This design was run with a modified .lib file in place of the original IHP SG13G2 PDK's. Gate delays, capacitances and power were changed (see the excerpt below), so these are not the results of the original IHP SG13G2. The PDK's .lef, .gds and wire RC files are unchanged.

<file path="config.mk">
export PLATFORM = ihp-sg13g2
export DESIGN_NAME = mul_ctrl
export DESIGN_NICKNAME = d
export VERILOG_FILES = /design/src/rtl/mul_ctrl_pkg.sv /design/src/rtl/mul_result_cache.sv /design/src/rtl/mul_ctrl.sv
export SDC_FILE = /design/constraint.sdc
export NUM_CORES = 1
export LEC_CHECK = 0
export BUFFER_PORTS_ARGS = -buffer_cell sg13g2_buf_4
export CAP_MARGIN = 20
export CORE_MARGIN = 22
export CORE_UTILIZATION = 45
export CTS_BUF_LIST = sg13g2_buf_8
export CTS_CLUSTER_SIZE = 8
export DETAILED_ROUTE_END_ITERATION = 8
export GPL_ROUTABILITY_DRIVEN = 0
export HOLD_SLACK_MARGIN = 0.1
export LIB_FILES = /design/modified/sg13g2_stdcell_typ_1p20V_25C.lib
export PLACE_DENSITY = 0.73
export SETUP_SLACK_MARGIN = 0.5
export SLEW_MARGIN = 25
export SYNTH_ARGS = -nofsm -noshare
export SYNTH_HDL_FRONTEND = slang
export SYNTH_HIERARCHICAL = 1
export SYNTH_SLANG_ARGS = --single-unit
</file>
<file path="constraint.sdc">
create_clock -name clk -period 6.06 [get_ports clk]
set_input_delay 1.818 -clock clk [delete_from_list [all_inputs] [get_ports clk]]
set_output_delay 1.818 -clock clk [all_outputs]
set_load 0.05 [all_outputs]
</file>
<file path="src/rtl/mul_ctrl_pkg.sv">
// mul_ctrl_pkg: shared constants for the RV32M multiply controller.
// Holds the operand width, the funct3[1:0] op encodings, the multiplier
// sign-extend mode encodings, the result-half select values, the
// controller FSM state constants, and the op-decode helpers.
package mul_ctrl_pkg;

    localparam int XLEN = 32;

    // funct3[1:0] of the M-extension multiply group
    localparam logic [1:0] OP_MUL    = 2'b00;
    localparam logic [1:0] OP_MULH   = 2'b01;
    localparam logic [1:0] OP_MULHSU = 2'b10;
    localparam logic [1:0] OP_MULHU  = 2'b11;

    // Multiplier sign-extend modes; UNSIGNED_UNSIGNED is the all-zero idle value
    localparam logic [1:0] SIGNED_SIGNED     = 2'b11;
    localparam logic [1:0] UNSIGNED_SIGNED   = 2'b10;
    localparam logic [1:0] UNSIGNED_UNSIGNED = 2'b00;

    // Result half select
    localparam logic HIGH = 1'b1;
    localparam logic LOW  = 1'b0;

    // Controller states
    localparam logic [1:0] ST_IDLE = 2'd0;
    localparam logic [1:0] ST_BUSY = 2'd1;
    localparam logic [1:0] ST_CAPT = 2'd2;

    // MULHSU: rs1 signed, rs2 unsigned
    function automatic logic [1:0] op_sign_mode(input logic [1:0] op);
        case (op)
            OP_MUL, OP_MULH: op_sign_mode = SIGNED_SIGNED;
            OP_MULHSU:       op_sign_mode = UNSIGNED_SIGNED;
            OP_MULHU:        op_sign_mode = UNSIGNED_UNSIGNED;
            default:         op_sign_mode = UNSIGNED_UNSIGNED;
        endcase
    endfunction

    function automatic logic op_word_sel(input logic [1:0] op);
        op_word_sel = (op == OP_MUL) ? LOW : HIGH;
    endfunction

endpackage

</file>
<file path="src/rtl/mul_result_cache.sv">
// mul_result_cache: one-entry cache of the last completed 64-bit product.
// Ports:
//   clk, rst_n            clock, async active-low reset
//   rs1, rs2, mode        lookup key of the current request
//   is_mul                request is MUL (low half, mode-independent)
//   hit, hit_data         lookup result and the requested half
//   wr_en, wr_hi, wr_data write one half of the product
//   tag_en                commit tag {tag_rs1, tag_rs2, tag_mode} and set valid
module mul_result_cache
    import mul_ctrl_pkg::*;
(
    input  logic            clk,
    input  logic            rst_n,
    input  logic [XLEN-1:0] rs1,
    input  logic [XLEN-1:0] rs2,
    input  logic [1:0]      mode,
    input  logic            is_mul,
    output logic            hit,
    output logic [XLEN-1:0] hit_data,
    input  logic            wr_en,
    input  logic            wr_hi,
    input  logic [XLEN-1:0] wr_data,
    input  logic            tag_en,
    input  logic [XLEN-1:0] tag_rs1,
    input  logic [XLEN-1:0] tag_rs2,
    input  logic [1:0]      tag_mode
);

    logic [XLEN-1:0] hi_q;
    logic [XLEN-1:0] lo_q;
    logic [XLEN-1:0] t_rs1_q;
    logic [XLEN-1:0] t_rs2_q;
    logic [1:0]      t_mode_q;
    logic            valid_q;

    always_ff @(posedge clk or negedge rst_n) begin
        if (!rst_n) begin
            hi_q     <= '0;
            lo_q     <= '0;
            t_rs1_q  <= '0;
            t_rs2_q  <= '0;
            t_mode_q <= UNSIGNED_UNSIGNED;
            valid_q  <= 1'b0;
        end else begin
            if (wr_en) begin
                if (wr_hi) hi_q <= wr_data;
                else       lo_q <= wr_data;
            end
            if (tag_en) begin
                t_rs1_q  <= tag_rs1;
                t_rs2_q  <= tag_rs2;
                t_mode_q <= tag_mode;
                valid_q  <= 1'b1;
            end
        end
    end

    // The low half of the product is the same for every sign mode, so a MUL
    // may hit on an entry produced by any of the high-half ops.
    always_comb begin
        hit      = valid_q && (rs1 == t_rs1_q) && (rs2 == t_rs2_q)
                   && ((mode == t_mode_q) || is_mul);
        hit_data = is_mul ? lo_q : hi_q;
    end

endmodule

</file>
<file path="src/rtl/mul_ctrl.sv">
// mul_ctrl: EX-stage issue/sequencing controller for the RV32M multiply path.
// Decodes MUL/MULH/MULHSU/MULHU, drives the 4-cycle pipelined multiplier,
// stalls IF..EX until completion and returns the selected half to writeback.
// A one-entry result cache serves the other half of the last product at once.
// Ports:
//   clk, rst_n            core clock, async active-low reset
//   pipe_flush            aborts an in-flight multiply
//   ex_mul_req, ex_mul_op valid multiply in EX and its funct3[1:0]
//   rs1_data, rs2_data    source operands
//   mul_done, mul_res     multiplier completion and selected result half
//   ex_is_mul_inst        multiplier enable
//   ex_word_sel           HIGH selects product[63:32]
//   ex_sign_extend        multiplier sign mode
//   m1, m2                multiplier operands
//   mul_stall             hold IF..EX
//   mul_wb_valid/_data    result to writeback
module mul_ctrl
    import mul_ctrl_pkg::*;
(
    input  logic            clk,
    input  logic            rst_n,
    input  logic            pipe_flush,
    input  logic            ex_mul_req,
    input  logic [1:0]      ex_mul_op,
    input  logic [XLEN-1:0] rs1_data,
    input  logic [XLEN-1:0] rs2_data,
    input  logic            mul_done,
    input  logic [XLEN-1:0] mul_res,
    output logic            ex_is_mul_inst,
    output logic            ex_word_sel,
    output logic [1:0]      ex_sign_extend,
    output logic [XLEN-1:0] m1,
    output logic [XLEN-1:0] m2,
    output logic            mul_stall,
    output logic            mul_wb_valid,
    output logic [XLEN-1:0] mul_wb_data
);

    logic [1:0]      state_q;
    logic [1:0]      state_nxt;
    logic [XLEN-1:0] lat_m1_q;
    logic [XLEN-1:0] lat_m2_q;
    logic [1:0]      lat_mode_q;
    logic            lat_hi_q;

    logic [1:0]      req_mode;
    logic            req_hi;
    logic            req_is_mul;
    logic            issue;

    logic            c_hit;
    logic [XLEN-1:0] c_data;
    logic            c_wr_en;
    logic            c_wr_hi;
    logic            c_tag_en;

    assign req_mode   = op_sign_mode(ex_mul_op);
    assign req_hi     = op_word_sel(ex_mul_op);
    assign req_is_mul = (ex_mul_op == OP_MUL);
    assign issue      = ex_mul_req && !pipe_flush;

    mul_result_cache u_cache (
        .clk      (clk),
        .rst_n    (rst_n),
        .rs1      (rs1_data),
        .rs2      (rs2_data),
        .mode     (req_mode),
        .is_mul   (req_is_mul),
        .hit      (c_hit),
        .hit_data (c_data),
        .wr_en    (c_wr_en),
        .wr_hi    (c_wr_hi),
        .wr_data  (mul_res),
        .tag_en   (c_tag_en),
        .tag_rs1  (lat_m1_q),
        .tag_rs2  (lat_m2_q),
        .tag_mode (lat_mode_q)
    );

    always_comb begin
        state_nxt      = state_q;
        ex_is_mul_inst = 1'b0;
        ex_word_sel    = LOW;
        ex_sign_extend = UNSIGNED_UNSIGNED;
        m1             = '0;
        m2             = '0;
        mul_stall      = 1'b0;
        mul_wb_valid   = 1'b0;
        mul_wb_data    = '0;
        c_wr_en        = 1'b0;
        c_wr_hi        = LOW;
        c_tag_en       = 1'b0;

        case (state_q)
            ST_IDLE: begin
                if (issue) begin
                    if (c_hit) begin
                        mul_wb_valid = 1'b1;
                        mul_wb_data  = c_data;
                    end else begin
                        // Pass operands straight through so the multiplier
                        // starts in the request cycle.
                        ex_is_mul_inst = 1'b1;
                        m1             = rs1_data;
                        m2             = rs2_data;
                        ex_sign_extend = req_mode;
                        ex_word_sel    = req_hi;
                        mul_stall      = 1'b1;
                        state_nxt      = ST_BUSY;
                    end
                end
            end
            ST_BUSY: begin
                ex_is_mul_inst = 1'b1;
                m1             = lat_m1_q;
                m2             = lat_m2_q;
                ex_sign_extend = lat_mode_q;
                ex_word_sel    = lat_hi_q;
                mul_stall      = !mul_done;
                if (pipe_flush) begin
                    state_nxt = ST_IDLE;
                end else if (mul_done) begin
                    mul_wb_valid = 1'b1;
                    mul_wb_data  = mul_res;
                    c_wr_en      = 1'b1;
                    c_wr_hi      = lat_hi_q;
                    state_nxt    = ST_CAPT;
                end
            end
            ST_CAPT: begin
                // Enable drops so the multiplier's counter clears; its sum is
                // held, so flipping the half select reads the other word.
                m1             = lat_m1_q;
                m2             = lat_m2_q;
                ex_sign_extend = lat_mode_q;
                ex_word_sel    = !lat_hi_q;
                mul_stall      = ex_mul_req;
                c_wr_en        = 1'b1;
                c_wr_hi        = !lat_hi_q;
                c_tag_en       = 1'b1;
                state_nxt      = ST_IDLE;
            end
            default: state_nxt = ST_IDLE;
        endcase

        // Outputs are forced to zero while reset is held, independent of
        // whatever request is presented during reset.
        if (!rst_n) begin
            ex_is_mul_inst = 1'b0;
            ex_word_sel    = LOW;
            ex_sign_extend = UNSIGNED_UNSIGNED;
            m1             = '0;
            m2             = '0;
            mul_stall      = 1'b0;
            mul_wb_valid   = 1'b0;
            mul_wb_data    = '0;
        end
    end

    always_ff @(posedge clk or negedge rst_n) begin
        if (!rst_n) begin
            state_q <= ST_IDLE;
        end else begin
            state_q <= state_nxt;
        end
    end

    // Operand latches load only on the IDLE-to-BUSY transition.
    always_ff @(posedge clk or negedge rst_n) begin
        if (!rst_n) begin
            lat_m1_q   <= '0;
            lat_m2_q   <= '0;
            lat_mode_q <= UNSIGNED_UNSIGNED;
            lat_hi_q   <= LOW;
        end else if (state_q == ST_IDLE && issue && !c_hit) begin
            lat_m1_q   <= rs1_data;
            lat_m2_q   <= rs2_data;
            lat_mode_q <= req_mode;
            lat_hi_q   <= req_hi;
        end
    end

endmodule

</file>
<file path="ihp-sg13g2_excerpts/config.mk">
# Some lines of ihp-sg13g2/config.mk
# The design's config.mk overrides what is set with ?=.
export DONT_USE_CELLS += \
sg13g2_lgcp_1 \
sg13g2_sighold \
sg13g2_slgcp_1 \
sg13g2_dfrbp_2
export CORE_MARGIN ?= 17.5
export PLACE_DENSITY ?= 0.65
export MIN_ROUTING_LAYER    ?= Metal2
export MAX_ROUTING_LAYER    ?= Metal5
</file>
<file path="ihp-sg13g2_excerpts/tech.lef">
# Some lines of ihp-sg13g2/lef/sg13g2_tech.lef
LAYER Metal2
  TYPE ROUTING ;
  DIRECTION VERTICAL ;
  PITCH 0.48 ;
  WIDTH 0.20 ;
END Metal2
LAYER Metal3
  TYPE ROUTING ;
  DIRECTION HORIZONTAL ;
  PITCH 0.42 ;
  WIDTH 0.20 ;
END Metal3
LAYER Metal4
  TYPE ROUTING ;
  DIRECTION VERTICAL ;
  PITCH 0.48 ;
  WIDTH 0.20 ;
END Metal4
LAYER Metal5
  TYPE ROUTING ;
  DIRECTION HORIZONTAL ;
  PITCH 0.42 ;
  WIDTH 0.20 ;
END Metal5
# Some lines of ihp-sg13g2/lef/sg13g2_stdcell.lef
SITE CoreSite
  CLASS CORE ;
  SIZE 0.48 BY 3.78 ;
END CoreSite
</file>
<file path="ihp-sg13g2_excerpts/setRC.tcl">
# Some lines of ihp-sg13g2/setRC.tcl
# Resistance in kohm and capacitance in pF, per um of wire. Final timing uses extracted values instead.
set_layer_rc -layer Metal2 -resistance 2.53519E-03 -capacitance 1.69121E-04
set_layer_rc -layer Metal3 -resistance 1.54329E-03 -capacitance 1.82832E-04
set_layer_rc -layer Metal4 -resistance 6.31424E-04 -capacitance 1.66454E-04
set_layer_rc -layer Metal5 -resistance 6.84051E-04 -capacitance 8.57431E-05
set_wire_rc -signal -resistance 2.07259E-03 -capacitance 1.73072E-04
set_wire_rc -clock -resistance 2.48603E-03 -capacitance 1.44812E-04
</file>
<file path="ihp-sg13g2_excerpts/modified/cells.lib">
/* modified .lib (not the original values) */
/* Excerpt of the modified library that the flow read. It holds, for a selection of cell families,
   the type with the most instances after synthesis of the first run. It also covers part of the
   worst setup path after layout of the first run. Delay tables are given for some arcs of that
   path, cut to the rows and columns near its slews and loads. Of an arc's conditions, only those
   that set its delay on the path are kept. The other tables are samples, cut to their first index
   points. Other cells, attributes and tables are omitted. */
/* /design/modified/sg13g2_stdcell_typ_1p20V_25C.lib (modified) */
library (sg13g2_stdcell_typ_1p20V_25C) {
  delay_model : table_lookup;
  capacitive_load_unit (1,pf);
  leakage_power_unit : "1pW";
  time_unit : "1ns";
  voltage_unit : "1V";
  input_threshold_pct_fall : 50;
  input_threshold_pct_rise : 50;
  nom_voltage : 1.2;
  output_threshold_pct_fall : 50;
  output_threshold_pct_rise : 50;
  slew_lower_threshold_pct_fall : 20;
  slew_lower_threshold_pct_rise : 20;
  slew_upper_threshold_pct_fall : 80;
  slew_upper_threshold_pct_rise : 80;
  power_lut_template (POWER_7x7ds1) {
    variable_1 : input_transition_time;
    variable_2 : total_output_net_capacitance;
  }
  lu_table_template (TIMING_DELAY_7x7ds1) {
    variable_1 : input_net_transition;
    variable_2 : total_output_net_capacitance;
  }
  power_lut_template (passive_POWER_7x1ds1) {
    variable_1 : input_transition_time;
  }
  cell (sg13g2_a22oi_1) {
    area : 10.8486;
    cell_leakage_power : 105.537;
    pin (Y) {
      direction : "output";
      function : "!((A1*A2)+(B1*B2))";
      timing () {
        related_pin : "A1";
        timing_sense : negative_unate;
        timing_type : combinational;
        cell_rise (TIMING_DELAY_7x7ds1) {
          index_1 ("0.0186, 0.0966");
          index_2 ("0.001, 0.0234, 0.039");
          values ( \
            "0.0692164, 0.237504, 0.352948", \
            "0.104996, 0.280136, 0.396058" \
          );
        }
      }
    }
    pin (A1) {
      direction : "input";
      capacitance : 0.00211045;
    }
    pin (A2) {
      direction : "input";
      capacitance : 0.00210507;
    }
    pin (B1) {
      direction : "input";
      capacitance : 0.00206575;
    }
    pin (B2) {
      direction : "input";
      capacitance : 0.00205047;
    }
  }
  cell (sg13g2_and2_1) {
    area : 9.072;
    cell_leakage_power : 138.986;
    pin (X) {
      direction : "output";
      function : "(A*B)";
    }
    pin (A) {
      direction : "input";
      capacitance : 0.00236458;
    }
    pin (B) {
      direction : "input";
      capacitance : 0.00235859;
    }
  }
  cell (sg13g2_and4_2) {
    area : 16.3296;
    pin (X) {
      direction : "output";
      function : "(A*B*C*D)";
      timing () {
        related_pin : "B";
        timing_sense : positive_unate;
        timing_type : combinational;
        cell_rise (TIMING_DELAY_7x7ds1) {
          index_1 ("0.174, 0.3294");
          index_2 ("0.001, 0.0468");
          values ( \
            "0.315324, 0.464172", \
            "0.378442, 0.531905" \
          );
        }
      }
    }
    pin (A) {
      direction : "input";
      capacitance : 0.00220751;
    }
    pin (B) {
      direction : "input";
      capacitance : 0.0023181;
    }
    pin (C) {
      direction : "input";
      capacitance : 0.00231606;
    }
    pin (D) {
      direction : "input";
      capacitance : 0.0023223;
    }
  }
  cell (sg13g2_buf_1) {
    area : 7.2576;
    cell_leakage_power : 111.42;
    pin (X) {
      direction : "output";
      function : "A";
    }
    pin (A) {
      direction : "input";
      capacitance : 0.00224076;
    }
  }
  cell (sg13g2_buf_16) {
    area : 45.36;
    pin (X) {
      direction : "output";
      function : "A";
      timing () {
        related_pin : "A";
        timing_sense : positive_unate;
        timing_type : combinational;
        cell_fall (TIMING_DELAY_7x7ds1) {
          index_1 ("0.0186, 0.0966");
          index_2 ("0.001, 0.3744");
          values ( \
            "0.0940531, 0.193044", \
            "0.149234, 0.250153" \
          );
        }
      }
    }
    pin (A) {
      direction : "input";
      capacitance : 0.0168794;
    }
  }
  cell (sg13g2_dfrbpq_1) {
    area : 48.9888;
    cell_leakage_power : 250.153;
    pin (Q) {
      direction : "output";
      function : "IQ";
      timing () {
        related_pin : "CLK";
        timing_sense : non_unate;
        timing_type : rising_edge;
        cell_rise (TIMING_DELAY_7x7ds1) {
          index_1 ("0.0186, 0.0966");
          index_2 ("0.001, 0.0234");
          values ( \
            "0.242284, 0.343412", \
            "0.300519, 0.402538" \
          );
        }
      }
    }
    pin (CLK) {
      direction : "input";
      capacitance : 0.00229883;
      internal_power () {
        rise_power (passive_POWER_7x1ds1) {
          index_1 ("0.0186, 0.0966");
          values ( \
            "0.00883744, 0.0085284" \
          );
        }
      }
    }
    pin (D) {
      direction : "input";
      capacitance : 0.00117828;
    }
    pin (RESET_B) {
      direction : "input";
      capacitance : 0.00422193;
    }
    ff (IQ,IQN) {
      clear : "RESET_B'";
      clocked_on : "CLK";
      next_state : "D";
    }
  }
  cell (sg13g2_inv_1) {
    area : 5.4432;
    cell_leakage_power : 54.8128;
    pin (Y) {
      direction : "output";
      function : "!(A)";
      timing () {
        related_pin : "A";
        timing_sense : negative_unate;
        timing_type : combinational;
        cell_rise (TIMING_DELAY_7x7ds1) {
          index_1 ("0.0186, 0.0966, 0.174");
          index_2 ("0.001, 0.0234");
          values ( \
            "0.0257059, 0.106121", \
            "0.0497917, 0.159224", \
            "0.0618241, 0.201288" \
          );
        }
      }
    }
    pin (A) {
      direction : "input";
      capacitance : 0.00240866;
    }
  }
  cell (sg13g2_mux2_1) {
    area : 18.144;
    cell_leakage_power : 266.046;
    pin (X) {
      direction : "output";
      function : "(!S*A0)+(S*A1)";
      timing () {
        related_pin : "A0";
        timing_sense : positive_unate;
        timing_type : combinational;
        cell_rise (TIMING_DELAY_7x7ds1) {
          index_1 ("0.0186, 0.0966, 0.174");
          index_2 ("0.001, 0.0234");
          values ( \
            "0.0987584, 0.187037", \
            "0.143152, 0.231846", \
            "0.173361, 0.263172" \
          );
        }
      }
      internal_power () {
        related_pin : "S";
        rise_power (POWER_7x7ds1) {
          index_1 ("0.0186, 0.0966, 0.174");
          index_2 ("0.001, 0.0234, 0.039");
          values ( \
            "0.0106198, 0.0110651, 0.0110973", \
            "0.010513, 0.0109357, 0.011004", \
            "0.0104764, 0.0108163, 0.0108884" \
          );
        }
      }
    }
    pin (A0) {
      direction : "input";
      capacitance : 0.00255811;
    }
    pin (A1) {
      direction : "input";
      capacitance : 0.00265384;
    }
    pin (S) {
      direction : "input";
      capacitance : 0.00464629;
    }
  }
  cell (sg13g2_nand3_1) {
    area : 9.072;
    cell_leakage_power : 94.1596;
    pin (Y) {
      direction : "output";
      function : "!(A*B*C)";
    }
    pin (A) {
      direction : "input";
      capacitance : 0.00287977;
    }
    pin (B) {
      direction : "input";
      capacitance : 0.00300949;
    }
    pin (C) {
      direction : "input";
      capacitance : 0.00297917;
    }
  }
  cell (sg13g2_nand4_1) {
    area : 10.8864;
    pin (Y) {
      direction : "output";
      function : "!(A*B*C*D)";
      timing () {
        related_pin : "A";
        timing_sense : negative_unate;
        timing_type : combinational;
        cell_fall (TIMING_DELAY_7x7ds1) {
          index_1 ("0.0186, 0.0966, 0.174");
          index_2 ("0.001, 0.0234, 0.039");
          values ( \
            "0.0634278, 0.262193, 0.398174", \
            "0.092445, 0.299146, 0.435636", \
            "0.11289, 0.336047, 0.473396" \
          );
        }
      }
    }
    pin (A) {
      direction : "input";
      capacitance : 0.00287103;
    }
    pin (B) {
      direction : "input";
      capacitance : 0.00301034;
    }
    pin (C) {
      direction : "input";
      capacitance : 0.00302907;
    }
    pin (D) {
      direction : "input";
      capacitance : 0.00299934;
    }
  }
  cell (sg13g2_nor4_1) {
    area : 10.8864;
    cell_leakage_power : 68.8356;
    pin (Y) {
      direction : "output";
      function : "!(A+B+C+D)";
    }
    pin (A) {
      direction : "input";
      capacitance : 0.00218033;
    }
    pin (B) {
      direction : "input";
      capacitance : 0.00219219;
    }
    pin (C) {
      direction : "input";
      capacitance : 0.0021698;
    }
    pin (D) {
      direction : "input";
      capacitance : 0.00206779;
    }
  }
  cell (sg13g2_nor4_2) {
    area : 21.7728;
    pin (Y) {
      direction : "output";
      function : "!(A+B+C+D)";
      timing () {
        related_pin : "D";
        timing_sense : negative_unate;
        timing_type : combinational;
        cell_rise (TIMING_DELAY_7x7ds1) {
          index_1 ("0.0966, 0.174, 0.3294");
          index_2 ("0.001, 0.0468");
          values ( \
            "0.144517, 0.610437", \
            "0.174365, 0.656036", \
            "0.216113, 0.752151" \
          );
        }
      }
    }
    pin (A) {
      direction : "input";
      capacitance : 0.00420398;
    }
    pin (B) {
      direction : "input";
      capacitance : 0.00417353;
    }
    pin (C) {
      direction : "input";
      capacitance : 0.0041406;
    }
    pin (D) {
      direction : "input";
      capacitance : 0.0040398;
    }
  }
  cell (sg13g2_o21ai_1) {
    area : 9.072;
    cell_leakage_power : 110.177;
    pin (Y) {
      direction : "output";
      function : "!((A1+A2)*B1)";
      timing () {
        related_pin : "B1";
        timing_sense : negative_unate;
        timing_type : combinational;
        when : "(!A1 * A2)";
        cell_rise (TIMING_DELAY_7x7ds1) {
          index_1 ("0.0966, 0.174");
          index_2 ("0.001, 0.0234");
          values ( \
            "0.0494921, 0.145783", \
            "0.0618872, 0.181616" \
          );
        }
      }
      internal_power () {
        related_pin : "B1";
        rise_power (POWER_7x7ds1) {
          index_1 ("0.0186, 0.0966, 0.174");
          index_2 ("0.001, 0.0234");
          values ( \
            "0.0019678, 0.00256453", \
            "0.00178959, 0.00229028", \
            "0.00196188, 0.0021222" \
          );
        }
      }
    }
    pin (A1) {
      direction : "input";
      capacitance : 0.00246123;
    }
    pin (A2) {
      direction : "input";
      capacitance : 0.00243864;
    }
    pin (B1) {
      direction : "input";
      capacitance : 0.00234303;
    }
  }
  cell (sg13g2_or2_1) {
    area : 9.072;
    cell_leakage_power : 83.8734;
    pin (X) {
      direction : "output";
      function : "(A+B)";
      timing () {
        related_pin : "A";
        timing_sense : positive_unate;
        timing_type : combinational;
        cell_rise (TIMING_DELAY_7x7ds1) {
          index_1 ("0.0186, 0.0966, 0.174");
          index_2 ("0.001, 0.0234, 0.039");
          values ( \
            "0.0698947, 0.151703, 0.20556", \
            "0.115978, 0.198435, 0.252357", \
            "0.145696, 0.229231, 0.283103" \
          );
        }
      }
    }
    pin (A) {
      direction : "input";
      capacitance : 0.00209844;
    }
    pin (B) {
      direction : "input";
      capacitance : 0.00195255;
    }
  }
  cell (sg13g2_xor2_1) {
    area : 14.5152;
    cell_leakage_power : 157.094;
    pin (X) {
      direction : "output";
      function : "(A^B)";
      timing () {
        related_pin : "A";
        timing_sense : positive_unate;
        timing_type : combinational;
        when : "!B";
        cell_fall (TIMING_DELAY_7x7ds1) {
          index_1 ("0.0186, 0.0966");
          index_2 ("0.001, 0.0234");
          values ( \
            "0.0946695, 0.161125", \
            "0.125909, 0.193459" \
          );
        }
      }
    }
    pin (A) {
      direction : "input";
      capacitance : 0.00430895;
    }
    pin (B) {
      direction : "input";
      capacitance : 0.00385171;
    }
  }
}
</file>
(results with the modified .lib)
; ---- After elaboration in Yosys (flattened, before gate mapping)
; Cells that the tools add are included.
[totals]
ff_bits = 200
input_bits = 103
output_inout_bits = 102
elab_cells = 88
[classes]
n_eq_ne = 11
n_mux = 47
n_bitwise = 1
n_reduce_logical = 18
[op_table]
columns = op, count
row1 = two-way mux 32 bit, 12
row2 = one-hot mux 32 bit (2 select lines), 3
row3 = equality test 32 bit, 2
row4 = two-way mux 1 bit, 16
row5 = two-way mux 2 bit, 7
row6 = one-hot mux 1 bit (2 select lines), 4
row7 = one-hot mux 2 bit (2 select lines), 2
row8 = equality test 2 bit (second input constant), 3
row9 = logical AND 1 bit, 6
row10 = one-hot mux 1 bit (3 select lines), 2
row11 = one-hot mux 2 bit (3 select lines), 1
row12 = equality test 2 x 1 -> 1 bit (second input constant), 2
row13 = zero test 1 bit, 4
row14 = zero test 2 bit, 2
row15 = inequality test 2 bit (second input constant), 2
row16 = AND reduction 2 bit, 2
row17 = OR reduction 2 bit, 2
row18 = inequality test 3 bit (second input constant), 1
row19 = AND reduction 3 bit, 1
row20 = equality test 2 bit, 1
row21 = logical OR 1 bit, 1
row22 = NOT 1 bit, 1

; ---- Depth between registers and ports, before layout
; Gate-level depths: netlist of the first run.
[depth]
word_depth = 10
ltp_mapped = 12

; ---- Cells and area by module
; The synthesis of the first run kept the hierarchy.
[by_module_without_submodules]
columns = module, n_inst, cells_per_inst, area_each_um2, seq_area_each_um2
row1 = mul_result_cache, 1, 489, 10954.3, 6417.5
row2 = mul_ctrl, 1, 513, 7805.4, 3380.2

; ---- Worst setup path before layout of the first run
; Ideal clock, no wire load.
[synth_path]
kind = in2out
startpoint = in rs2_data[25]
endpoint = out mul_wb_valid
t_arrival_ns = 3.983
required_ns = 4.242
path_slack_ns = 0.259
cell_stages = 7
cell_sequence = xor2_1 nor4_1 nand4_1 nor4_2 and4_1 a22oi_1 nor4_1
[synth_via]
elab_chain_len = 7
[synth_rtl]
columns = item, line
row1 = start: declaration, mul_ctrl.sv:26  ; input logic [XLEN-1:0] rs2_data,
row2 = equality test 32 bit, mul_result_cache.sv:61  ; hit = valid_q && (rs1 == t_rs1_q) && (rs2 == t_rs2_q)
row3 = logical AND 1 bit, mul_result_cache.sv:61
row4 = logical AND 1 bit, mul_result_cache.sv:62  ; && ((mode == t_mode_q) || is_mul);
row5 = via c_hit, mul_ctrl.sv:51  ; logic c_hit;
row6 = two-way mux 1 bit, mul_ctrl.sv:97  ; if (c_hit) begin
row7 = two-way mux 1 bit, mul_ctrl.sv:96  ; if (issue) begin
row8 = one-hot mux 1 bit (2 select lines), mul_ctrl.sv:94  ; case (state_q)
row9 = two-way mux 1 bit, mul_ctrl.sv:148  ; if (!rst_n) begin
row10 = end: declaration, mul_ctrl.sv:35  ; output logic mul_wb_valid,
; The timed path passes the listed nets, and every way through them passes these cells.

; ---- Worst setup path in the final report of the first run
[layout_path]
startpoint = in rs2_data[27]
endpoint = out mul_wb_data[5]
[layout_via]
elab_chain_len = 7
[layout_rtl]
columns = item, line
row1 = equality test 32 bit, mul_result_cache.sv:61
row2 = logical AND 1 bit, mul_result_cache.sv:61
row3 = logical AND 1 bit, mul_result_cache.sv:62
row4 = via c_hit, mul_ctrl.sv:51
row5 = two-way mux 32 bit, mul_ctrl.sv:97
row6 = two-way mux 32 bit, mul_ctrl.sv:96
row7 = one-hot mux 32 bit (2 select lines), mul_ctrl.sv:94
row8 = two-way mux 32 bit, mul_ctrl.sv:148
row9 = end: declaration, mul_ctrl.sv:36  ; output logic [XLEN-1:0] mul_wb_data
; The timed path passes the listed nets, and every way through them passes these cells.

; ---- The excerpt's cells in the synthesized netlist of the first run
[synth_cells_by_type]
columns = cell_type, count, area_um2
row1 = mux2_1, 205, 3719.5
row2 = dfrbpq_1, 200, 9797.8
row3 = inv_1, 160, 870.9
row4 = o21ai_1, 126, 1143.1
row5 = nand3_1, 69, 626.0
row6 = nand4_1, 46, 500.8
row7 = buf_1, 42, 304.8
row8 = a22oi_1, 31, 336.3
row9 = xor2_1, 19, 275.8
row10 = nor4_1, 7, 76.2
row11 = or2_1, 3, 27.2
row12 = nor4_2, 2, 43.5
row13 = and2_1, 2, 18.1
row14 = buf_16, 1, 45.4
row15 = other types (14), 89, 974.3
row16 = all cells, 1002, 18759.7

; ---- Worst setup path after layout of the first run, arc by arc
; With extracted wires. A load is pins plus wire; the timer also models wire resistance, so a delay can differ from the table's value at that load.
[layout_launch]
kind = in2out
port_arrival_ns = 1.8180
[layout_arcs]
columns = cell_type, pins, edge_in_out, input_wire_delay_ns, in_slew_ns, load_cap_pF, cell_delay_ns
row1 = buf_16, A -> X, fall -> fall, 0.0004, 0.0009, 0.0120, 0.0844
row2 = xor2_1, A -> X, fall -> fall, 0.0002, 0.0263, 0.0084, 0.1198
row3 = nor4_2, A -> Y, fall -> rise, 0.0001, 0.0800, 0.0074, 0.2830
row4 = buf_2, A -> X, rise -> rise, 0.0001, 0.2090, 0.0059, 0.1990
row5 = nand4_1, D -> Y, rise -> fall, 0.0001, 0.0487, 0.0054, 0.1417
row6 = nor4_2, D -> Y, fall -> rise, 0.0001, 0.1359, 0.0088, 0.2398
row7 = and4_2, B -> X, rise -> rise, 0.0001, 0.2392, 0.0214, 0.4086
row8 = and2_2, A -> X, rise -> rise, 0.0005, 0.1240, 0.0201, 0.2377
row9 = buf_8, A -> X, rise -> rise, 0.0002, 0.0922, 0.0653, 0.1733
row10 = buf_16, A -> X, rise -> rise, 0.0025, 0.0696, 0.0359, 0.1303
row11 = nand4_1, A -> Y, rise -> fall, 0.0010, 0.0371, 0.0066, 0.1202
row12 = o21ai_1, B1 -> Y, fall -> rise, 0.0001, 0.1396, 0.0130, 0.1150
row13 = buf_8, A -> X, rise -> rise, 0.0002, 0.1705, 0.0550, 0.2070
[layout_capture]
t_arrival_ns = 4.2841
required_ns = 4.2420
path_slack_ns = -0.0421

(results with the modified .lib)
==> results of run 1 <==
metrics by stage:
step	std cells	hold WS [ps]	setup slack [ps]	area (sq um)
after CTS	1340	442	-40.0	24700
after floorplan	1002	390	526	18800
final	1344	443	-42.1	24800
after detailed placement	1276	418	-231	22300
after global routing	1344	474	-147	24800
after global placement	1276	414	-91.3	22300
final cells by class:
type	count	area, sq um
flip-flops and latches	200	9800
multi-input cells	573	7460
clock buffers	49	1160
clock inverters	8	43.5
inverters	160	873
repair buffers	354	5420
fillers	2014	16100
cell families (layout without fill, tap and decap cells):
logic type / Yosys count / in the layout / synth area share, %
XOR/XNOR: 35 / 35 / 2.71
AO/OA/AOI/OAI: 161 / 161 / 8.08
buffers and inverters: 229 / 571 / 8.30
AND/OR/NAND/NOR: 171 / 171 / 8.75
flip-flops: 200 / 200 / 52.2
multiplexers: 206 / 206 / 19.9
layer usage:
| layer | GRT usage (%) | wire length [microns] | vias to the layer above | part of all wire [%] |
|---|---|---|---|---|
| Metal4 | 0 | 789 | 0 | 1.8 |
| Metal5 | 0 | 0 | - | 0 |
| Metal1 | - | - | 4279 | - |
| Metal3 | 15.3 | 19700 | 131 | 45 |
| Metal2 | 22.8 | 22900 | 3843 | 53 |
power groups by stage:
stage	Clock (uW)	Sequential (uW)	Combinational (uW)
detailed placement	0	2000	698
floorplan	0	1950	480
finish	876	1980	751
global route	937	2020	808
global placement	0	1990	686
CTS	884	1980	747
synthesized netlist by cell type, types with 2 or more instances:
library cell  count
inv_1           160
and2_1            2
xor2_1           19
buf_4            13
nand3_1          69
a22oi_1          31
dfrbpq_1        200
nor2b_1           6
nand2_1          26
or2_1             3
o21ai_1         126
a21oi_1           4
xnor2_1          16
mux2_1          205
buf_2            11
nand4_1          46
buf_1            42
nand2b_1          5
nor4_1            7
nor4_2            2
buf_8             2
registers in the layout (all words and copies together) (netlist names), 32 cells and up:
register         cells
u_cache/hi_q        32
lat_m2_q            32
u_cache/t_rs2_q     32
u_cache/t_rs1_q     32
lat_m1_q            32
u_cache/lo_q        32
worst paths after layout:
path | to | slack [ps] | depth (start not counted)
worst max register to register | lat_m1_q[12] | 1810 | 17
worst min-delay path | u_cache/t_rs1_q[8] | 440 | 2
worst min register to register | u_cache/t_rs1_q[8] | 440 | 2
worst max-delay path | mul_wb_data[5] | -40 | 13
min in group asynchronous | lat_m1_q[17] | 1940 | 2
max in group asynchronous | u_cache/hi_q[22] | 2570 | 7
tightest hold or removal path, cell delays in order, from the launching register on:
cell and delay, ps:
dfrbpq_1 270, inv_1 60, o21ai_1 60
what timing repair did:
action | 4_1_cts | 5_1_grt
setup endpoints to repair | 102 | 110
setup buffers | 7 | 4
cloned | 0 | 0
resized for setup | 121 | 9
hold endpoints to repair | 0 | 0
pin swaps | 28 | 11
==> results.py, run 1 <==
metrics = {
    "synth": {
        "synth_seq_cells": 200,
        "yosys-top-cells-area": "dfrbpq_1 (52%), mux2_1 (20%), o21ai_1 (6.1%)",
        "synth_top_cell_by_area": "dfrbpq_1",
        "synth-seq-area-share_pct": 52.2,
        "synthCells": 1002,
        "syn_nets": 1105,
        "syn_area_sq_um": 18800,
        "avgSynthCellArea_sq_um": 18.7,
        "netlist.area_leader.share_pct": 52.2,
        "ys_warn_count": 4,
        "yosys_most_used_dff": "dfrbpq_1",
        "yosysUniqueCellTypes": 28,
    },
    "clocking": {
        "cts_root_buf": "buf_8",
        "clk_pin_slew_ps": 40,
        "ctsHtreeMaxLevel": 5,
        "cts_buffers": 49,
        "clk_path_buf_depth": 3,
        "cts_sinks": 200,
        "cts-hold-fix-buffers": 0,
        "cts_tree": "built",
        "clk_latency_ps": 490,
    },
    "floorplan": {
        "ioPinCount": 205,
        "n_tap_cell": 0,
        "die_area_sq_um": 61600,
        "start_util_pct": 45.9,
        "die_w_microns": 248,
        "rows": 53,
        "fp.dieH_microns": 248,
        "core_sq_um": 40900,
    },
    "routing": {
        "drtIter0Drc": 415,
        "wl_per_cell_microns": 32.3,
        "drt_wl_total_mm": 43.4,
        "final_antenna_net_count": 0,
        "num_vias": 8253,
        "vias_per_cell": 6.14,
        "drt-pass1-iter-count": 5,
        "drc": 0,
    },
    "critical_path": {
        "critPathKind": "input pin to output pin",
        "endpoint_kind": "output pin",
        "path_buf_inv": 5,
        "crit_family": "simple AND/OR/NAND/NOR gates",
        "reg2reg_from": "u_cache/t_rs2_q[27]",
        "crit_path_start_kind": "input pin",
        "cp_slowest_cell": "and4_2",
        "cp.arrival_ps": 4280,
        "cp_cell_sequence": "buf_16 > xor2_1 > nor4_2 > buf_2 > nand4_1 > nor4_2 > and4_2 > and2_2 > buf_8 > buf_16 > nand4_1 > o21ai_1 > buf_8",
        "crit_path_start": "rs2_data[27]",
        "worstPathRequired_ps": 4240,
        "critPathMaxStageDelay_ps": 410,
        "cp_max_fo": 8,
    },
    "place": {
        "hpwl_mm": 34.9,
        "port_buffers": 204,
    },
    "finish": {
        "post-route-util_pct": 60.6,
        "final_common_cell": "mux2_1",
        "final_cell_mix": "mux2_1 (205), dfrbpq_1 (200), inv_1 (167)",
        "diodes": 0,
        "nets": 1441,
        "area_growth_syn_to_layout_pct": 31.9,
        "drive_above_1_share_pct": 21.7,
    },
    "timing": {
        "clock.fmax_mhz": 164,
        "final-setup-viol-count": 11,
        "worst_slack_ps": -42.1,
        "maxSlewViolCount": 0,
        "skew_ps": 12.1,
        "tightest_slew_ps": 562,
        "rsz0062_at_grt": "true",
        "drv_fanout": 1,
        "fin_setup_tns_ps": -127,
        "finalCritPeriodShare_pct": 101,
        "max-slew-margin-rel_pct": 77.6,
        "hold_violations": 0,
        "min_period_ps": 6100,
    },
    "flow_run": {
        "drv_cap": 0,
    },
    "run_status": {
        "violations": "max-fanout violations, negative setup slack",
        "status": "finished with violations",
    },
    "global_route": {
        "grt_max_degree": 17,
        "antenna_found_initial": 0,
        "grt_overflow": 0,
        "grt_pass1_vias": 8837,
        "grtUsageTotal_pct": 9.33,
        "grt_pass1_wl_mm": 65.5,
    },
    "power_and_ir_drop": {
        "powerDensity_nw_per_um2": 146,
        "seqPwrFrac_pct": 54.9,
        "power.internal_uw": 2790,
        "pwr-share-comb_pct": 20.8,
        "ir_worst_vdd_uv": 2800,
        "clkPwrFrac_pct": 24.3,
        "power.total_uw": 3610,
        "switching_power_uw": 821,
        "total_leakage_power_uw": 0.822,
        "swShare_pct": 22.7,
    },
    "worst_hold_path": {
        "hold_path.startpoint": "u_cache/t_rs1_q[8]",
        "min_path_type": "register to register",
    },
}
Power figures use the tool's default switching activity.
==> run 2: changes to the inputs <==
--- a/config.mk
+++ b/config.mk
@@ -15,8 +15,7 @@
 export GPL_ROUTABILITY_DRIVEN = 0
 export HOLD_SLACK_MARGIN = 0.1
 export LIB_FILES = /design/modified/sg13g2_stdcell_typ_1p20V_25C.lib
-export PLACE_DENSITY = 0.73
-export SETUP_SLACK_MARGIN = 0.5
+export PLACE_DENSITY = 0.78
 export SLEW_MARGIN = 25
 export SYNTH_ARGS = -nofsm -noshare
 export SYNTH_HDL_FRONTEND = slang
==> constraint.sdc (replaced) <==
create_clock -name clk -period 6.06 [get_ports clk]
set_input_delay 1.818 -clock clk [delete_from_list [all_inputs] [get_ports clk]]
set_output_delay 1.818 -clock clk [all_outputs]
set_load 0.01 [all_outputs]
(results with the modified .lib)
==> run 2 against run 1 <==
The run ends with max-fanout violations unresolved. Clock power increased by 1%. Clock skew is 5.7 ps higher. Clock-buffer cell count stayed put. Sequential power about the same. Via count increased by 0.90%. Core utilization down 2.3 points. Power fell by 2.5%. Setup slack better by 45 ps. Fmax rose by 0.75%. Worst hold slack got worse by 3.3 ps. Critical path type unchanged. Largest cell class unchanged.
==> results.py, run 2 (synthesis results as in run 1) <==
metrics = {
    "timing": {
        "drv_fanout": 1,
        "worst_slack_ps": 3.17,
        "whs_ps": 440,
        "maxSlewViolCount": 0,
        "fin_setup_tns_ps": 0,
        "skew_ps": 17.9,
        "max-slew-margin-rel_pct": 75.3,
        "min_period_ps": 6060,
        "hold_violations": 0,
        "final-setup-viol-count": 0,
        "clock.fmax_mhz": 165,
        "rsz0062_at_grt": "true",
        "finalCritPeriodShare_pct": 99.9,
        "tightest_slew_ps": 620,
    },
    "critical_path": {
        "cp_cell_sequence": "buf_16 > xor2_1 > nor4_2 > nand4_1 > nor4_2 > and4_2 > and2_2 > buf_16 > buf_8 > nand4_1 > o21ai_1 > buf_4",
        "critPathMaxStageDelay_ps": 400,
        "cp_max_fo": 7,
        "critPathKind": "input pin to output pin",
        "worstPathRequired_ps": 4240,
        "endpoint_kind": "output pin",
        "cp_slowest_cell": "and4_2",
        "cp.arrival_ps": 4240,
        "crit_path_start_kind": "input pin",
    },
    "worst_hold_path": {
        "min_path_type": "register to register",
    },
    "global_route": {
        "grt_pass1_wl_mm": 64.6,
        "grt_max_degree": 17,
        "grt_pass1_vias": 8769,
        "grt_overflow": 0,
        "grtUsageTotal_pct": 9.20,
        "antenna_found_initial": 0,
    },
    "finish": {
        "nets": 1429,
        "final_common_cell": "mux2_1",
        "multi_input_area_sq_um": 7440,
        "fillers": 2060,
        "drive_above_1_share_pct": 21.1,
        "regArea_sq_um": 9800,
        "final_cell_mix": "mux2_1 (205), buf_4 (201), dfrbpq_1 (200)",
        "area_growth_syn_to_layout_pct": 26.9,
        "diodes": 0,
    },
    "power_and_ir_drop": {
        "ir_worst_vdd_uv": 2290,
        "total_leakage_power_uw": 0.819,
        "powerDensity_nw_per_um2": 148,
    },
    "routing": {
        "drt-pass1-iter-count": 5,
        "drtIter0Drc": 616,
        "num_vias": 8327,
        "vias_per_cell": 6.25,
        "final_antenna_net_count": 0,
        "drt_wl_total_mm": 43.4,
        "drc": 0,
        "wl_per_cell_microns": 32.6,
    },
    "clocking": {
        "clk_latency_ps": 510,
        "cts-hold-fix-buffers": 0,
        "cts_tree": "built",
        "cts_root_buf": "buf_8",
        "clk_path_buf_depth": 3,
        "ctsHtreeMaxLevel": 5,
        "cts_buffers": 49,
        "cts_sinks": 200,
        "clk_pin_slew_ps": 40,
    },
    "place": {
        "hpwl_mm": 34.9,
        "port_buffers": 204,
        "place_ws_ps": -277,
    },
    "floorplan": {
        "die_area_sq_um": 61600,
        "fp.dieH_microns": 248,
        "die_w_microns": 248,
        "start_util_pct": 45.9,
        "rows": 53,
        "n_tap_cell": 0,
        "core_sq_um": 40900,
        "ioPinCount": 205,
    },
    "run_status": {
        "status": "finished with violations",
        "violations": "max-fanout violations",
    },
    "flow_run": {
        "drv_cap": 0,
    },
}
[run 2: cell types whose count changed in the layout (fill, tap and decap cells not counted), sizes merged]
| cell | delta |
|---|---|
| buf | -12 |
[run 2: what timing repair did]
action | CTS | global route
pin swaps | 30 | 5
resized for setup | 14 | 18
setup buffers | 2 | 4
setup endpoints to repair | 84 | 84
endpoints found under the hold margin | 0 | 0
gates cloned | 0 | 0
[run 2: worst paths after layout]
check,slack (ps),cells after the start,from,endpoint
max in group asynchronous,2560,6,rst_n,lat_m1_q[8]
min,440,2,u_cache/t_rs2_q[26],u_cache/t_rs2_q[26]
max,3,12,rs2_data[13],mul_wb_data[21]
max reg2reg,2200,13,u_cache/t_rs2_q[18],lat_m2_q[7]
min reg2reg,440,2,u_cache/t_rs2_q[26],u_cache/t_rs2_q[26]
min in group asynchronous,1840,2,rst_n,lat_m1_q[19]
[run 2: per-layer routing]
metal | vias up | wire, microns | GRT usage [%]
Metal4 | 0 | 1220 | 0.121
Metal2 | 3887 | 22200 | 22.4
Metal5 | - | 0 | 0
Metal3 | 178 | 19900 | 15.1
Metal1 | 4262 | - | -
[run 2: final cells by class]
| cell class | instances | share of cell area [%] |
|---|---|---|
| Clock buffer | 49 | 4.85 |
| Clock inverter | 8 | 0.183 |
| Inverter | 160 | 3.66 |
| Multi-Input combinational cell | 573 | 31.3 |
| Sequential cell | 200 | 41.1 |
| Timing Repair Buffer | 342 | 18.9 |
[run 2: through the flow]
stage          power, uW  cell area [sq um]  cells  util, %
2_1_floorplan       2370              18800   1002        -
3_3_place_gp        2610              22200   1270     54.3
3_5_place_dp        2630              22200   1270     54.3
4_1_cts             3520              23600   1328     57.6
5_1_grt             3670              23800   1332     58.3
6_report            3520              23800   1332     58.3
[run 2: report_power, final]
group | switching [uW] | internal, uW
clock | 350 | 535
sequential | 148 | 1840
combinational | 267 | 385
total | 765 | 2750
[run 2: worst max-delay path, delay by kind of cell]
family | cells | cell delay [ps]
buffers and inverters | 4 | 560
AO/OA/AOI/OAI | 1 | 80
XOR/XNOR | 1 | 160
AND/OR/NAND/NOR | 6 | 1610
==> run 3: changes to the inputs <==
--- a/config.mk
+++ b/config.mk
@@ -15,7 +15,7 @@
 export GPL_ROUTABILITY_DRIVEN = 0
 export HOLD_SLACK_MARGIN = 0.1
 export LIB_FILES = /design/modified/sg13g2_stdcell_typ_1p20V_25C.lib
-export PLACE_DENSITY = 0.78
+export PLACE_DENSITY = 0.68
 export SLEW_MARGIN = 25
 export SYNTH_ARGS = -nofsm -noshare
 export SYNTH_HDL_FRONTEND = slang
(results with the modified .lib)
==> run 3 against run 2 <==
The flow still finishes with violations (max-fanout violations). Global-route usage about the same. Sequential power about the same. Core utilization down 0.21 points. Clock skew down 2.1 ps. Sequential cell count unchanged. Largest cell class unchanged. Via count down 1.4%. Combinational power about the same. Critical path type unchanged. Setup slack better by 56 ps.
==> results.py, run 3 (synthesis results as in run 1) <==
metrics = {
    "run_status": {
        "status": "finished with violations",
        "violations": "max-fanout violations",
    },
    "routing": {
        "vias_per_cell": 6.13,
        "drc": 0,
        "drt_wl_total_mm": 42.7,
        "final_antenna_net_count": 0,
        "drt-pass1-iter-count": 4,
        "drtIter0Drc": 356,
        "wl_metal2_mm": 22.0,
        "wl_metal4_microns": 850,
        "wl_per_cell_microns": 31.9,
        "top_layer_used": "Metal4",
        "wl_metal3_mm": 19.8,
        "num_vias": 8210,
    },
    "global_route": {
        "grt_pass1_vias": 8754,
        "grt_overflow": 0,
        "grt_pass1_wl_mm": 64.5,
        "grt_max_degree": 17,
        "grtUsageTotal_pct": 9.19,
        "antenna_found_initial": 0,
    },
    "power_and_ir_drop": {
        "power.total_uw": 3510,
        "switching_power_uw": 759,
        "power.internal_uw": 2750,
        "pwr-share-comb_pct": 18.6,
        "ir_worst_vdd_uv": 2930,
        "seqPwrFrac_pct": 56.3,
        "total_leakage_power_uw": 0.812,
        "swShare_pct": 21.6,
        "clkPwrFrac_pct": 25.0,
        "powerDensity_nw_per_um2": 148,
    },
    "clocking": {
        "cts_tree": "built",
        "cts_buffers": 49,
        "clk_latency_ps": 500,
        "clk_pin_slew_ps": 40,
        "cts_root_buf": "buf_8",
        "cts-hold-fix-buffers": 0,
        "clk_path_buf_depth": 3,
        "ctsHtreeMaxLevel": 5,
        "cts_sinks": 200,
    },
    "timing": {
        "min_period_ps": 6000,
        "final-setup-viol-count": 0,
        "clock.fmax_mhz": 167,
        "fin_setup_tns_ps": 0,
        "skew_ps": 15.8,
        "drv_fanout": 1,
        "rsz0062_at_grt": "true",
        "tightest_slew_ps": 435,
        "maxSlewViolCount": 0,
        "max-slew-margin-rel_pct": 82.7,
        "finalCritPeriodShare_pct": 99.0,
        "hold_violations": 0,
    },
    "place": {
        "hpwl_mm": 34.8,
        "port_buffers": 204,
        "place_area_sq_um": 22300,
    },
    "floorplan": {
        "die_area_sq_um": 61600,
        "start_util_pct": 45.9,
        "n_tap_cell": 0,
        "die_w_microns": 248,
        "ioPinCount": 205,
        "core_sq_um": 40900,
        "fp.dieH_microns": 248,
        "rows": 53,
    },
    "critical_path": {
        "critPathMaxStageDelay_ps": 400,
        "path_buf_inv": 4,
        "crit_family": "simple AND/OR/NAND/NOR gates",
        "critPathKind": "input pin to output pin",
        "cp_cell_sequence": "buf_4 > xor2_1 > nor4_2 > nand4_1 > nor4_2 > and4_2 > and2_2 > buf_8 > buf_8 > nand4_1 > o21ai_1 > buf_4",
        "endpoint_kind": "output pin",
        "worstPathRequired_ps": 4240,
        "cp_max_fo": 8,
        "crit_path_start_kind": "input pin",
        "cp_slowest_cell": "and4_2",
        "cp.arrival_ps": 4180,
    },
    "finish": {
        "final_area_sq_um": 23700,
        "drive_above_1_share_pct": 21.7,
        "nets": 1436,
        "diodes": 0,
        "area_growth_syn_to_layout_pct": 26.5,
        "final_cell_mix": "mux2_1 (205), buf_4 (204), dfrbpq_1 (200)",
        "fillers": 2122,
        "final_common_cell": "mux2_1",
    },
    "flow_run": {
        "drv_cap": 0,
    },
    "worst_hold_path": {
        "min_path_type": "register to register",
    },
}
## run 3: area by class of cell
cell class	instances	area [sq um]	area share [%]
clock buffer	49	1160	4.87
clock inverter	8	43.5	0.184
inverter	160	873	3.68
multi-input combinational	573	7450	31.4
sequential	200	9800	41.3
timing repair buffer	349	4410	18.6
## run 3: final timing paths
check / startpoint / end / slack [ps] / cells after the start
hold reg to reg: lat_m1_q[6] / u_cache/t_rs1_q[6] / 440 / 2
hold / removal: lat_m1_q[6] / u_cache/t_rs1_q[6] / 440 / 2
setup reg to reg: u_cache/t_rs1_q[22] / lat_m2_q[25] / 2010 / 14
min in group asynchronous: rst_n / lat_m1_q[21] / 1930 / 2
setup / recovery: rs1_data[22] / mul_wb_data[14] / 60 / 12
max in group asynchronous: rst_n / u_cache/hi_q[17] / 2390 / 7
## run 3: power groups by stage
stage	Clock, uW	Sequential, uW	Combinational, uW
2_1_floorplan	0	1950	423
3_3_place_gp	0	1980	640
3_5_place_dp	0	2000	647
4_1_cts	884	1980	656
5_1_grt	940	2010	715
6_report	880	1980	655
## run 3: worst min-delay path: cells and delay by family (launching register included)
kind	cells	cell delay, ps
AOI/OAI and AO/OA	1	40
DFF	1	290
and+or+nand+nor	1	60
## run 3: repair_timing
action,in CTS,in global routing
endpoints found under the hold margin,0,0
setup endpoints to repair,85,92
pin swaps,1,14
gates resized for setup,4,16
setup buffers,3,1
## run 3: routing by layer
layer / track usage, % / vias up
Metal5: 0 / -
Metal4: 0.0640 / 0
Metal3: 15.2 / 111
Metal2: 22.2 / 3827
Metal1: - / 4272
## run 3: stage by stage
| step | instances | util (%) | hold slack, ps | worst slack, ps |
|---|---|---|---|---|
| after floorplan | 1002 | - | 390 | 673 |
| after global placement | 1280 | 54.6 | 410 | -155 |
| after detailed placement | 1280 | 54.6 | 424 | -219 |
| after CTS | 1339 | 57.6 | 431 | -14.6 |
| after global routing | 1339 | 58.1 | 441 | -120 |
| final | 1339 | 58.1 | 439 | 59.6 |
